`config.mk`:
```
export PLATFORM = ihp-sg13g2
export DESIGN_NAME = twos_complement_serial_flat
export DESIGN_NICKNAME = d
export VERILOG_FILES = /design/src/rtl/twos_complement_serial_if.sv /design/src/rtl/twos_complement_serial.sv /design/src/flat_wrapper.sv
export SDC_FILE = /design/constraint.sdc
export NUM_CORES = 1
export LEC_CHECK = 0
export BUFFER_PORTS_ARGS = -buffer_cell sg13g2_buf_2
export CAP_MARGIN = 0
export CORE_MARGIN = 20
export CORE_UTILIZATION = 40
export CTS_BUF_LIST = sg13g2_buf_8
export CTS_CLUSTER_DIAMETER = 100
export CTS_CLUSTER_SIZE = 4
export DETAILED_ROUTE_END_ITERATION = 12
export GPL_TIMING_DRIVEN = 0
export SETUP_SLACK_MARGIN = 0.02
export SYNTH_ARGS = -nofsm -noshare
export SYNTH_HDL_FRONTEND = slang
export SYNTH_SLANG_ARGS = --single-unit
```
`constraint.sdc`:
```
create_clock -name clk -period 1.53 [get_ports clk]
set_input_delay 0.2295 -clock clk [delete_from_list [all_inputs] [get_ports clk]]
set_output_delay 0.2295 -clock clk [all_outputs]
set_load 0.02 [all_outputs]
```
`src/rtl/twos_complement_serial_if.sv`:
```
// Operand/result bundle for the bit-serial two's-complement unit.
// valid/ready-style contract: start is taken only while busy=0; valid pulses one cycle when b/ovf change.
interface twos_complement_serial_if #(
    parameter int WIDTH = 8
);
    logic             start;
    logic [1:0]       mode;
    logic [WIDTH-1:0] a;
    logic [WIDTH-1:0] b;
    logic             valid;
    logic             busy;
    logic             ovf;
    logic [1:0]       state;

    modport master (
        output start, mode, a,
        input  b, valid, busy, ovf, state
    );

    modport slave (
        input  start, mode, a,
        output b, valid, busy, ovf, state
    );
endinterface

```
`src/rtl/twos_complement_serial.sv`:
```
// Bit-serial two's-complement unit: NEG, ABS, ONES and PASS on a WIDTH-bit operand, LSB first,
// one bit per clock, with overflow flagged when the most-negative value is negated.
module twos_complement_serial #(
    parameter int WIDTH = 8
) (
    input  logic                     clk,
    input  logic                     rst,
    twos_complement_serial_if.slave  bus
);
    localparam int CW = (WIDTH > 2) ? $clog2(WIDTH) : 1;

    localparam logic [1:0] MODE_NEG  = 2'b00;
    localparam logic [1:0] MODE_ABS  = 2'b01;
    localparam logic [1:0] MODE_ONES = 2'b10;

    typedef enum logic [1:0] {
        IDLE  = 2'd0,
        SHIFT = 2'd1,
        DONE  = 2'd2
    } state_t;

    state_t           state;
    logic [WIDTH-1:0] sr;
    logic [WIDTH-1:0] rsr;
    logic [1:0]       mode_q;
    logic             neg_en;
    logic             seen_one;
    logic             zlow;
    logic             x_msb;
    logic [CW-1:0]    cnt;
    logic [WIDTH-1:0] b_q;
    logic             ovf_q;
    logic             valid_q;
    logic             busy_q;

    logic             x;
    logic             y;

    // Serial negation: copy bits up to and including the first 1, invert every bit after it.
    always_comb begin
        x = sr[0];
        y = x;
        case (mode_q)
            MODE_NEG, MODE_ABS: y = (neg_en && seen_one) ? ~x : x;
            MODE_ONES:          y = ~x;
            default:            y = x;
        endcase
    end

    always_ff @(posedge clk or posedge rst) begin
        if (rst) begin
            state    <= IDLE;
            sr       <= '0;
            rsr      <= '0;
            mode_q   <= '0;
            neg_en   <= 1'b0;
            seen_one <= 1'b0;
            zlow     <= 1'b0;
            x_msb    <= 1'b0;
            cnt      <= '0;
            b_q      <= '0;
            ovf_q    <= 1'b0;
            valid_q  <= 1'b0;
            busy_q   <= 1'b0;
        end else begin
            valid_q <= 1'b0;
            case (state)
                IDLE: begin
                    if (bus.start) begin
                        sr       <= bus.a;
                        mode_q   <= bus.mode;
                        neg_en   <= (bus.mode == MODE_NEG) ? 1'b1 :
                                    (bus.mode == MODE_ABS) ? bus.a[WIDTH-1] : 1'b0;
                        seen_one <= 1'b0;
                        cnt      <= '0;
                        zlow     <= 1'b1;
                        x_msb    <= 1'b0;
                        busy_q   <= 1'b1;
                        state    <= SHIFT;
                    end
                end
                SHIFT: begin
                    sr       <= {1'b0, sr[WIDTH-1:1]};
                    rsr      <= {y, rsr[WIDTH-1:1]};
                    seen_one <= seen_one | x;
                    if (cnt == CW'(WIDTH - 1)) begin
                        x_msb <= x;
                        state <= DONE;
                    end else begin
                        // zlow covers only bits below the sign bit
                        zlow <= zlow & ~x;
                        cnt  <= cnt + 1'b1;
                    end
                end
                DONE: begin
                    b_q     <= rsr;
                    ovf_q   <= neg_en & x_msb & zlow;
                    valid_q <= 1'b1;
                    busy_q  <= 1'b0;
                    state   <= IDLE;
                end
                default: state <= IDLE;
            endcase
        end
    end

    assign bus.b     = b_q;
    assign bus.ovf   = ovf_q;
    assign bus.valid = valid_q;
    assign bus.busy  = busy_q;
    assign bus.state = state;
endmodule
```
`src/flat_wrapper.sv`:
```
// flat-port wrapper written by rule: the top's interface ports become plain ports
module twos_complement_serial_flat 
#(
    parameter int WIDTH = 8
)
  (clk, rst, bus_start, bus_mode, bus_a, bus_b, bus_valid, bus_busy, bus_ovf, bus_state);
  twos_complement_serial_if #(.WIDTH(WIDTH)) bus_i ();
  input  logic clk;
  input  logic rst;
  input wire logic [$bits(bus_i.start)-1:0] bus_start;
  input wire logic [$bits(bus_i.mode)-1:0] bus_mode;
  input wire logic [$bits(bus_i.a)-1:0] bus_a;
  output wire logic [$bits(bus_i.b)-1:0] bus_b;
  output wire logic [$bits(bus_i.valid)-1:0] bus_valid;
  output wire logic [$bits(bus_i.busy)-1:0] bus_busy;
  output wire logic [$bits(bus_i.ovf)-1:0] bus_ovf;
  output wire logic [$bits(bus_i.state)-1:0] bus_state;
  assign bus_i.start = bus_start;
  assign bus_i.mode = bus_mode;
  assign bus_i.a = bus_a;
  assign bus_b = bus_i.b;
  assign bus_valid = bus_i.valid;
  assign bus_busy = bus_i.busy;
  assign bus_ovf = bus_i.ovf;
  assign bus_state = bus_i.state;
  twos_complement_serial #(.WIDTH(WIDTH)) u_core (.clk(clk), .rst(rst), .bus(bus_i));
endmodule
```
==> results.md, run 1 <==
- Worst path required time: 1580 ps
- Crit-path max cell delay: 240 ps
- N_taps: 0
- Launch point of the worst hold path: bus_mode[0]
- Gpl congestion: 0.502
- Detailed Route WL: 4.92 mm
- Clock Skew: 1.75 ps
- Cts hold-fix bufs: 0
- Main synth FF type: dfrbpq_1
- ANT nets after route: 0
- DRC viols: 0
- Metal2 WL: 2.50 mm
- Clock Tree Buf Depth: 2
- Detail Route Metal4 WL: 102 µm
- Dpl ws: 236 ps
- Max-fanout violation count: 0
- Register bit count reported by yosys: 38
- TritonRoute pass-1 iters: 4
- CP max stage cell: dfrbpq_1
- Slew margin rel.: 0.905
- Worst-margin pin slew: 238 ps
- Ys Warns: 1
- Initial Util: 0.415
- Max Slew Vio Count: 0
- Worst Hold Class: input port to flip-flop
- Flop2flop setup slack: 230 ps
- Pin count of the biggest net entering global routing: 9
- Worst Reg2Reg Path Length in Cells: 6
- Area fraction of the dominant cell type after synthesis: 0.631
- Metal3 wire len: 2.32 mm
- Synth unique cells: 24
- Crit path cell chain: buf_16 -> buf_1 -> nor2b_2 -> buf_8 -> buf_1 -> mux2_1
- Syn Nets: 144
- Cells after Synth: 131
- Row count: 22
- Die W: 126 µm
- RSZ-0062 raised after global routing: no
- Leak: 0.248 µW
- First-pass GRT wire length: 7.83 mm
- Worst reg2reg endpoint: u_core.rsr[3]
- Via/cell ratio: 6.31
- I/O pin cnt: 26
- Cell mode on critical path: buf_1
- Synth Cell Area: 2950 µm²
- Clock slew at reported path FFs: 30 ps
- Critical path class: flip-flop to flip-flop
- Critical path endpoint: u_core.rsr[3]
- CTS root buffer: buf_8
- Non-filler cells, final: 178
- Final setup viols: 0
- Setup tns final: 0 ps
- P per Cell Area: 1060 nW/µm²
- CTS buffer count: 9
- Die Y-Extent: 126 µm
- Nets@finish: 191
- Tmin final: 1300 ps
- Post-CTS setup buffers: 0
- Fillers: 412
- Global-route usage over all layers: 0.0460
- CTS tree: built
- Post-route cell area: 3480 µm²
- Layout area overhead: 17.9%
- Synth top area cells: dfrbpq_1 63%, mux2_1 10%, a22oi_1 6.2%, o21ai_1 5.5%, buf_8 2.4%
- CP arrival: 1350 ps
- Sequential share of the synthesized area: 0.631
- Peak VDD IR: 9.71 mV
- Initial antenna violation count: 0
- Peak Freq: 768 MHz
- H-tree depth: 3
- Worst setup SP type: flip-flop
- Final Worst Setup Slack: 228 ps
- Status: finished, final reports clean
- Crit share post-route: 0.851
- Clk sink count: 38
- Vias in the first global route: 1,247
- Crit end category: flip-flop
- Max Cap Viol: 0
- Synthesized area per cell: 22.5 µm²
- Diodes inserted: 0
- Cell Area, Placed: 3260 µm²
- Worst Setup SP: u_core.bus.state[1]
- Final hold vios: 0
- Crit path max fanout: 8
- Worst skew pair latency: 170 ps
- Share of cells above drive strength 1: 0.247
- Global route total overflow: 0
- WL per Instance: 27.7 µm
- Post-DP HPWL: 3.71 mm
- Via count: 1,123
- RR Startpoint: u_core.bus.state[1]
- Synth area leader: dfrbpq_1
- Total instance count after detailed placement: 167
- Die Area: 15,900 µm²
- Number of port buffers: 25
- Post-CTS Resized: 0
- Core area: 7110 µm²
- Drt initial violations: 47
Yosys cell counts (2+ instances only):
library cell  instances
dfrbpq_1             38
o21ai_1              18
a22oi_1              17
mux2_1               17
inv_1                10
nand2_1               4
nor2_1                4
a21oi_1               3
buf_8                 3
a21o_1                2
nor2b_2               2
cells in the final DEF, fill, tap and decap left out, drive strengths merged:
| master | Yosys | final |
|---|---|---|
| mux2 | 17 | 17 |
| and3 | 1 | 1 |
| a22oi | 17 | 17 |
| nand3 | 1 | 1 |
| nor2b | 3 | 3 |
| nor2 | 4 | 4 |
| nand2 | 5 | 5 |
| inv | 10 | 12 |
| nand2b | 2 | 2 |
| and2 | 2 | 2 |
| a21o | 2 | 2 |
| xor2 | 1 | 1 |
| nand4 | 1 | 1 |
| buf | 6 | 51 |
| o21ai | 18 | 18 |
| dfrbpq | 38 | 38 |
| a21oi | 3 | 3 |
worst min-delay path by stage:
stage,to,slack [ps],depth (start not counted)
floorplan,u_core.seen_one,270,2
global placement,u_core.x_msb,280,2
detailed placement,u_core.seen_one,280,2
CTS,u_core.mode_q[0],230,3
global route,u_core.mode_q[0],250,3
finish,u_core.mode_q[0],240,3
cell families (layout without fill, tap and decap cells):
| logic type | Yosys count | in the layout | share of synthesized area |
|---|---|---|---|
| DFF | 38 | 38 | 0.631 |
| buffers and inverters | 16 | 63 | 0.0633 |
| xor gates and xnor gates | 1 | 1 | 0.00492 |
| muxes | 17 | 17 | 0.105 |
| AOI/OAI and AO/OA | 40 | 40 | 0.136 |
| and+or+nand+nor | 19 | 19 | 0.0609 |
power by group:
group          internal (µW)  switching (µW)
sequential              1950             193
combinational            464             416
clock                    435             252
flip-flops by register name (all words and copies together), names as in the netlist:
signal and flops:
u_core.bus.b 8, u_core.bus.busy 1, u_core.bus.ovf 1, u_core.bus.state 2, u_core.bus.valid 1, u_core.cnt 3
u_core.mode_q 2, u_core.neg_en 1, u_core.rsr 8, u_core.seen_one 1, u_core.sr 8, u_core.x_msb 1
u_core.zlow 1
area by class of cell:
| type | instances | area [µm²] | area share |
|---|---|---|---|
| multi-input cells | 77 | 904 | 0.260 |
| clock inverters | 2 | 10.9 | 0.00313 |
| clock buffers | 9 | 212 | 0.0610 |
| flip-flops and latches | 38 | 1860 | 0.535 |
| inverters | 10 | 54.4 | 0.0156 |
| plain buffers | 6 | 132 | 0.0380 |
| repair buffers | 36 | 307 | 0.0881 |
critical path: cells and delay by family (launching register included):
kind          cells  cell delay [ps]
flops             1              240
mux               1              200
simple gates      1              170
buf+inv           4              570
metal layers:
layer / GRT usage / share of wire / vias to the layer above
Metal3: 0.0798 / 0.47 / 20
Metal1: - / - / 594
Metal5: 0 / 0 / -
Metal4: 0 / 0.021 / 0
Metal2: 0.107 / 0.51 / 509
per-stage QoR:
step / power (µW) / util / hold WS [ps]
floorplan: 2750 / - / 267
global placement: 2980 / 0.447 / 283
detailed placement: 3040 / 0.459 / 281
CTS: 3730 / 0.490 / 230
global route: 3880 / 0.490 / 248
finish: 3710 / 0.490 / 241
Note: power is estimated with default switching activity, not from simulation.
==> run 2, diff against run 1 <==
--- a/config.mk
+++ b/config.mk
@@ -5,7 +5,7 @@
 export SDC_FILE = /design/constraint.sdc
 export NUM_CORES = 1
 export LEC_CHECK = 0
-export BUFFER_PORTS_ARGS = -buffer_cell sg13g2_buf_2
+export BUFFER_PORTS_ARGS = -buffer_cell sg13g2_buf_4
 export CAP_MARGIN = 0
 export CORE_MARGIN = 20
 export CORE_UTILIZATION = 40
==> run 2 against run 1 <==
  * Combinational power is 7.2% higher
  * Global-route usage up 0.071 points
  * Worst hold slack got worse by 18 ps
  * Die area is the same
  * Register-to-register slack worse by 20 ps
  * First-iteration DRC count fell by 49%
  * Routed wire length increased by 1.1%
  * Clock skew rose by 0.86 ps
  * Utilization increased by 2.0 points
  * Critical path type unchanged
==> results.md, run 2 (same netlist as run 1, synthesis figures left out) <==
- Post-route cell area: 3630 µm² (+4.1%)
- Via/cell ratio: 6.33 (+0.33%)
- Dpl ws: 219 ps (-16.8 ps)
- Crit path max fanout: 8 (unchanged)
- Flop2flop setup slack: 210 ps (-20 ps)
- Cell Area, Placed: 3400 µm² (+4.4%)
- H-tree depth: 3 (unchanged)
- First-pass GRT wire length: 7.97 mm (+1.7%)
- CP arrival: 1370 ps (+20 ps)
- Post-DP HPWL: 3.79 mm (+2.4%)
- Max Slew Vio Count: 0 (unchanged)
- Worst Reg2Reg Path Length in Cells: 6 (unchanged)
- Bufs and invs on worst path: 4 (unchanged)
- Top delay family on crit path: buffers and inverters
- Max-fanout violation count: 0 (unchanged)
- Crit-path max cell delay: 250 ps (about the same)
- Die Area: 15,900 µm² (unchanged)
- Global route total overflow: 0 (unchanged)
- Nets@finish: 192 (+0.52%)
- Initial antenna violation count: 0 (unchanged)
- Crit path cell chain: buf_16 -> buf_1 -> nor2b_2 -> buf_8 -> buf_1 -> mux2_1
- Cell mode on critical path: buf_1
- ANT nets after route: 0 (unchanged)
- Die Y-Extent: 126 µm (unchanged)
- Final setup viols: 0 (unchanged)
- Clock Tree Buf Depth: 2 (unchanged)
- Core area: 7110 µm² (unchanged)
- Final Worst Setup Slack: 212 ps (-16.3 ps)
- Status: finished, final reports clean
- Diodes inserted: 0 (unchanged)
- Metal3 wire len: 2.33 mm (+0.52%)
- I/O pin cnt: 26 (unchanged)
- Clock slew at reported path FFs: 30 ps (about the same)
- Most frequent cells in the layout: 38 x dfrbpq_1, 25 x buf_4, 18 x o21ai_1
- Initial Util: 0.415 (unchanged)
- Non-filler cells, final: 179 (+0.56%)
- CP max stage cell: dfrbpq_1
- DRC viols: 0 (unchanged)
- TritonRoute pass-1 iters: 4 (unchanged)
- WP depth: 6 (unchanged)
- Vias in the first global route: 1,212 (-2.8%)
- Slew margin rel.: 0.903 (-0.00167)
- Clock Skew: 2.61 ps (+0.863 ps)
- Post-CTS Resized: 0 (unchanged)
- Crit share post-route: 0.862 (+0.0107)
- Leak: 0.244 µW (-1.8%)
- Post-CTS setup buffers: 0 (unchanged)
- Peak VDD IR: 7.38 mV (-24%)
- Number of port buffers: 25 (unchanged)
- CTS tree: built
- Pin count of the biggest net entering global routing: 9 (unchanged)
- Tmin final: 1320 ps (+16.3 ps)
- Crit end category: flip-flop
- Worst Hold Class: input port to flip-flop
- Worst skew pair latency: 170 ps (about the same)
- Worst setup SP type: flip-flop
- Setup tns final: 0 ps (unchanged)
- Detail Route Metal4 WL: 56 µm (-45%)
- Via count: 1,133 (+0.89%)
- Global-route usage over all layers: 0.0467 (+0.000710)
- Worst-margin pin slew: 242 ps (+4.19 ps)
- P per Cell Area: 1040 nW/µm² (-2.2%)
- Cts hold-fix bufs: 0 (unchanged)
- Clk sink count: 38 (unchanged)
- Drt initial violations: 24 (-49%)
- Worst hold stages: 3 (unchanged)
- Row count: 22 (unchanged)
- CTS buffer count: 9 (unchanged)
- Metal2 WL: 2.59 mm (+3.5%)
- Detailed Route WL: 4.98 mm (+1.1%)
- Commonest non-fill, non-tap cell in the layout: dfrbpq_1
- Share of cells above drive strength 1: 0.246 (-0.00138)
- Gpl congestion: 0.502 (-0.14%)
- Worst path required time: 1580 ps (about the same)
- RSZ-0062 raised after global routing: no
- Critical path class: flip-flop to flip-flop
- Final hold vios: 0 (unchanged)
- Final core occ: 0.510 (+0.0202)
- WL per Instance: 27.8 µm (+0.53%)
- Total instance count after detailed placement: 168 (+0.60%)
- Die W: 126 µm (unchanged)
- Max Cap Viol: 0 (unchanged)
- CTS root buffer: buf_8
- Peak Freq: 759 MHz (-1.2%)
- Layout area overhead: 22.8%
- N_taps: 0 (unchanged)
## run 2: changes by cell type in the layout (fill, tap and decap cells not counted), sizes merged
cell / before / now
buf: 51 / 52
## run 2: power breakdown
group / total, µW / internal [µW] / switching (µW)
Combinational: 944 / 523 / 421
Sequential: 2150 / 1950 / 199
Clock: 685 / 435 / 250
Total: 3770 / 2900 / 870
## run 2: area by class of cell
| type | count | area [µm²] |
|---|---|---|
| clock buffer | 9 | 212 |
| fill | 394 | 3480 |
| sequential | 38 | 1860 |
| buffer | 6 | 132 |
| inverter | 10 | 54.4 |
| clock inverter | 2 | 10.9 |
| multi-input combinational | 77 | 904 |
| timing repair buffer | 37 | 450 |
## run 2: routing by layer
metal	share of wire	track usage	vias to the layer above
Metal1	-	-	594
Metal2	0.52	0.113	523
Metal3	0.47	0.0782	16
Metal4	0.011	0	0
Metal5	0	0	-
## run 2: final timing paths
kind | start | endpoint
min reg2reg | u_core.seen_one | u_core.seen_one
max | u_core.bus.state[1] | u_core.rsr[3]
min | bus_mode[0] | u_core.mode_q[0]
max in group asynchronous | rst | u_core.rsr[5]
min in group asynchronous | rst | u_core.rsr[7]
max reg2reg | u_core.bus.state[1] | u_core.rsr[3]
## run 2: metrics by stage
stage / total power [µW] / hold WS (ps)
2_1_floorplan: 2750 / 267
3_3_place_gp: 3050 / 281
3_5_place_dp: 3110 / 288
4_1_cts: 3810 / 213
5_1_grt: 3950 / 222
6_report: 3770 / 223
## run 2: worst register-to-register path, stage delays in order (launching register included)
cell	delay (ps)
dfrbpq_1	250
buf_16	110
buf_1	140
nor2b_2	180
buf_8	120
buf_1	190
mux2_1	200
==> run 3, diff against run 2 <==
--- a/config.mk
+++ b/config.mk
@@ -5,6 +5,7 @@
 export SDC_FILE = /design/constraint.sdc
 export NUM_CORES = 1
 export LEC_CHECK = 0
+export ABC_AREA = 1
 export BUFFER_PORTS_ARGS = -buffer_cell sg13g2_buf_4
 export CAP_MARGIN = 0
 export CORE_MARGIN = 20
==> run 3 against run 2 <==
  * Utilization grew 0.85 points
  * Global-route usage increased by 0.16 points
  * Cell count up 31%
  * Flip-flop and latch count is the same
  * Clock power increased by 0.9%
  * Critical path type unchanged
==> results.md, run 3 <==
- Final hold vios: 0 (unchanged)
- Drt initial violations: 45 (+88%)
- Worst setup SP type: flip-flop
- Peak Freq: 866 MHz (+14%)
- Detail Route Metal4 WL: 16 µm (-71%)
- Synth top area cells: dfrbpq_1 60%, nand2_1 12%, o21ai_1 5.6%, inv_1 4.2%, a21oi_1 2.9%
- ANT nets after route: 0 (unchanged)
- Clk sink count: 38 (unchanged)
- Via/cell ratio: 5.43 (-14%)
- Sequential share of the synthesized area: 0.601 (-0.0293)
- Die W: 128 µm (+1.6%)
- Worst Hold Class: input port to flip-flop
- Number of port buffers: 25 (unchanged)
- Crit-path max cell delay: 270 ps (+20 ps)
- Crit end category: flip-flop
- Post-CTS Resized: 0 (unchanged)
- Worst-margin pin slew: 240 ps (-2.67 ps)
- Post-CTS setup buffers: 0 (unchanged)
- Metal2 WL: 2.64 mm (+2.2%)
- Synthesized area per cell: 16.6 µm² (-27%)
- CP max stage cell: dfrbpq_1
- Critical path class: flip-flop to flip-flop
- Tmin final: 1150 ps (-164 ps)
- CTS root buffer: buf_8
- Die Y-Extent: 128 µm (+1.6%)
- Metal3 wire len: 2.36 mm (+1.2%)
- Worst skew pair latency: 170 ps (about the same)
- Global route total overflow: 0 (unchanged)
- Sequential cell area: 1860 µm² (unchanged)
- Syn Nets: 200 (+39%)
- Nets@finish: 248 (+29%)
- Peak VDD IR: 3.74 mV (-49%)
- Setup tns final: 0 ps (unchanged)
- Cts hold-fix bufs: 0 (unchanged)
- Pin count of the biggest net entering global routing: 9 (unchanged)
- Post-DP HPWL: 3.77 mm (-0.63%)
- Crit share post-route: 0.754 (-0.107)
- Clock Skew: 2.36 ps (-0.250 ps)
- Via count: 1,276 (+13%)
- First-pass GRT wire length: 8.56 mm (+7.4%)
- Row count: 22 (unchanged)
- RSZ-0062 raised after global routing: no
- Max Slew Vio Count: 0 (unchanged)
- Synth unique cells: 17 (-29%)
- P per Cell Area: 1020 nW/µm² (-2.3%)
- Gpl congestion: 0.472 (-5.9%)
- Main synth FF type: dfrbpq_1
- CP arrival: 1200 ps (-170 ps)
- Synth area leader: dfrbpq_1
- Max Cap Viol: 0 (unchanged)
- Most frequent cells in the layout: 53 x nand2_1, 38 x dfrbpq_1, 27 x buf_4
- RR Startpoint: u_core.bus.state[1]
- Ys Warns: 1 (unchanged)
- Commonest non-fill, non-tap cell in the layout: nand2_1
- Layout area overhead: 21.7%
- Detailed Route WL: 5.02 mm (+0.94%)
- CTS buffer count: 9 (unchanged)
- Max-fanout violation count: 0 (unchanged)
- Worst reg2reg endpoint: u_core.bus.b[2]
- Worst path required time: 1580 ps (about the same)
- Leak: 0.246 µW (+0.84%)
- Register bit count reported by yosys: 38 (unchanged)
- Clock Tree Buf Depth: 2 (unchanged)
- Synth Cell Area: 3100 µm² (+4.9%)
- Diodes inserted: 0 (unchanged)
- Initial Util: 0.426 (+0.0106)
- Share of cells above drive strength 1: 0.226 (-0.0203)
- CTS tree: built
- Initial antenna violation count: 0 (unchanged)
- Core area: 7260 µm² (+2.2%)
- Vias in the first global route: 1,428 (+18%)
- Die Area: 16,400 µm² (+3.3%)
- Critical path endpoint: u_core.bus.b[2]
- Most frequent cells after synthesis: 53 x nand2_1, 38 x dfrbpq_1, 24 x inv_1, 19 x o21ai_1
- Total power: 3830 µW (+1.6%)
- H-tree depth: 3 (unchanged)
- Global-route usage over all layers: 0.0483 (+0.00162)
- Worst Reg2Reg Path Length in Cells: 7 (+1)
- Fillers: 400 (+1.5%)
- I/O pin cnt: 26 (unchanged)
- Worst hold stages: 3 (unchanged)
- Final setup viols: 0 (unchanged)
- Crit path max fanout: 8 (unchanged)
- Most frequent cell after synthesis: nand2_1
- Slew margin rel.: 0.904 (+0.00107)
- Clock slew at reported path FFs: 30 ps (about the same)
- TritonRoute pass-1 iters: 4 (unchanged)
- Multi-input gate area: 985 µm² (+9.0%)
- Status: finished, final reports clean
- Crit path cell chain: inv_4 -> nor2_2 -> buf_1 -> buf_8 -> buf_1 -> nor2_2 -> a21oi_2
- Cells after Synth: 187 (+43%)
- WL per Instance: 21.4 µm (-23%)
- Flop2flop setup slack: 380 ps (+160 ps)
- Worst Setup SP: u_core.bus.state[1]
- N_taps: 0 (unchanged)
- DRC viols: 0 (unchanged)
- Area fraction of the dominant cell type after synthesis: 0.601 (-0.0293)
-- run 3: changes by cell type after synthesis, moves of 3 or more --
cell | previous run | this run
a21oi_1 | 3 | 10
a22oi_1 | 17 | 0
inv_1 | 10 | 24
inv_4 | 0 | 3
mux2_1 | 17 | 0
nand2_1 | 4 | 53
nand2_2 | 1 | 4
nand2b_1 | 1 | 4
nand3_1 | 1 | 9
nor2_1 | 4 | 10
nor2_2 | 0 | 4
-- run 3: kinds of logic after synthesis --
logic type | count (synthesis) | share of synthesized area
AO/OA/AOI/OAI | 31 | 0.0944
buffers and inverters | 32 | 0.0803
AND/OR/NAND/NOR | 85 | 0.217
flip-flops | 38 | 0.601
multiplexers | 1 | 0.00645
-- run 3: layout make-up --
cell class                      instances  area share
Buffer                                  5      0.0226
Clock buffer                            9      0.0563
Clock inverter                          2     0.00289
Inverter                               27      0.0433
Multi-Input combinational cell        117       0.261
Sequential cell                        38       0.494
Timing Repair Buffer                   37       0.119
-- run 3: worst min-delay path by stage --
stage | start | endpoint
floorplan | u_core.x_msb | u_core.x_msb
global placement | u_core.zlow | u_core.zlow
detailed placement | u_core.zlow | u_core.zlow
CTS | bus_a[7] | u_core.sr[7]
global route | bus_a[7] | u_core.sr[7]
finish | bus_a[7] | u_core.sr[7]
-- run 3: routing by layer --
metal,vias to the layer above,share of wire,global-route usage
Metal4,0,0.0032,0
Metal2,558,0.53,0.116
Metal3,4,0.47,0.0812
Metal1,714,-,-
Metal5,-,0,0
-- run 3: where the power goes --
group          total (µW)  internal [µW]  switching (µW)
clock network         691            435             256
registers            2100           1940             159
logic                1040            465             579
total                3830           2840             994
-- run 3: metrics by stage --
| stage | setup WS [ps] | util | hold slack [ps] | instances | instance area, µm² |
|---|---|---|---|---|---|
| final | 376 | 0.519 | 226 | 235 | 3770 |
| after global routing | 283 | 0.519 | 223 | 235 | 3770 |
| after CTS | 367 | 0.519 | 220 | 235 | 3770 |
| after detailed placement | 374 | 0.488 | 282 | 224 | 3550 |
| after global placement | 113 | 0.476 | 277 | 212 | 3460 |
| after floorplan | 432 | - | 265 | 187 | 3100 |
-- run 3: worst max-delay path: cells and delay by family, from the launching register on --
family	cells	cell delay, ps
flops	1	270
buf+inv	4	580
simple gates	2	130
compound gates	1	50
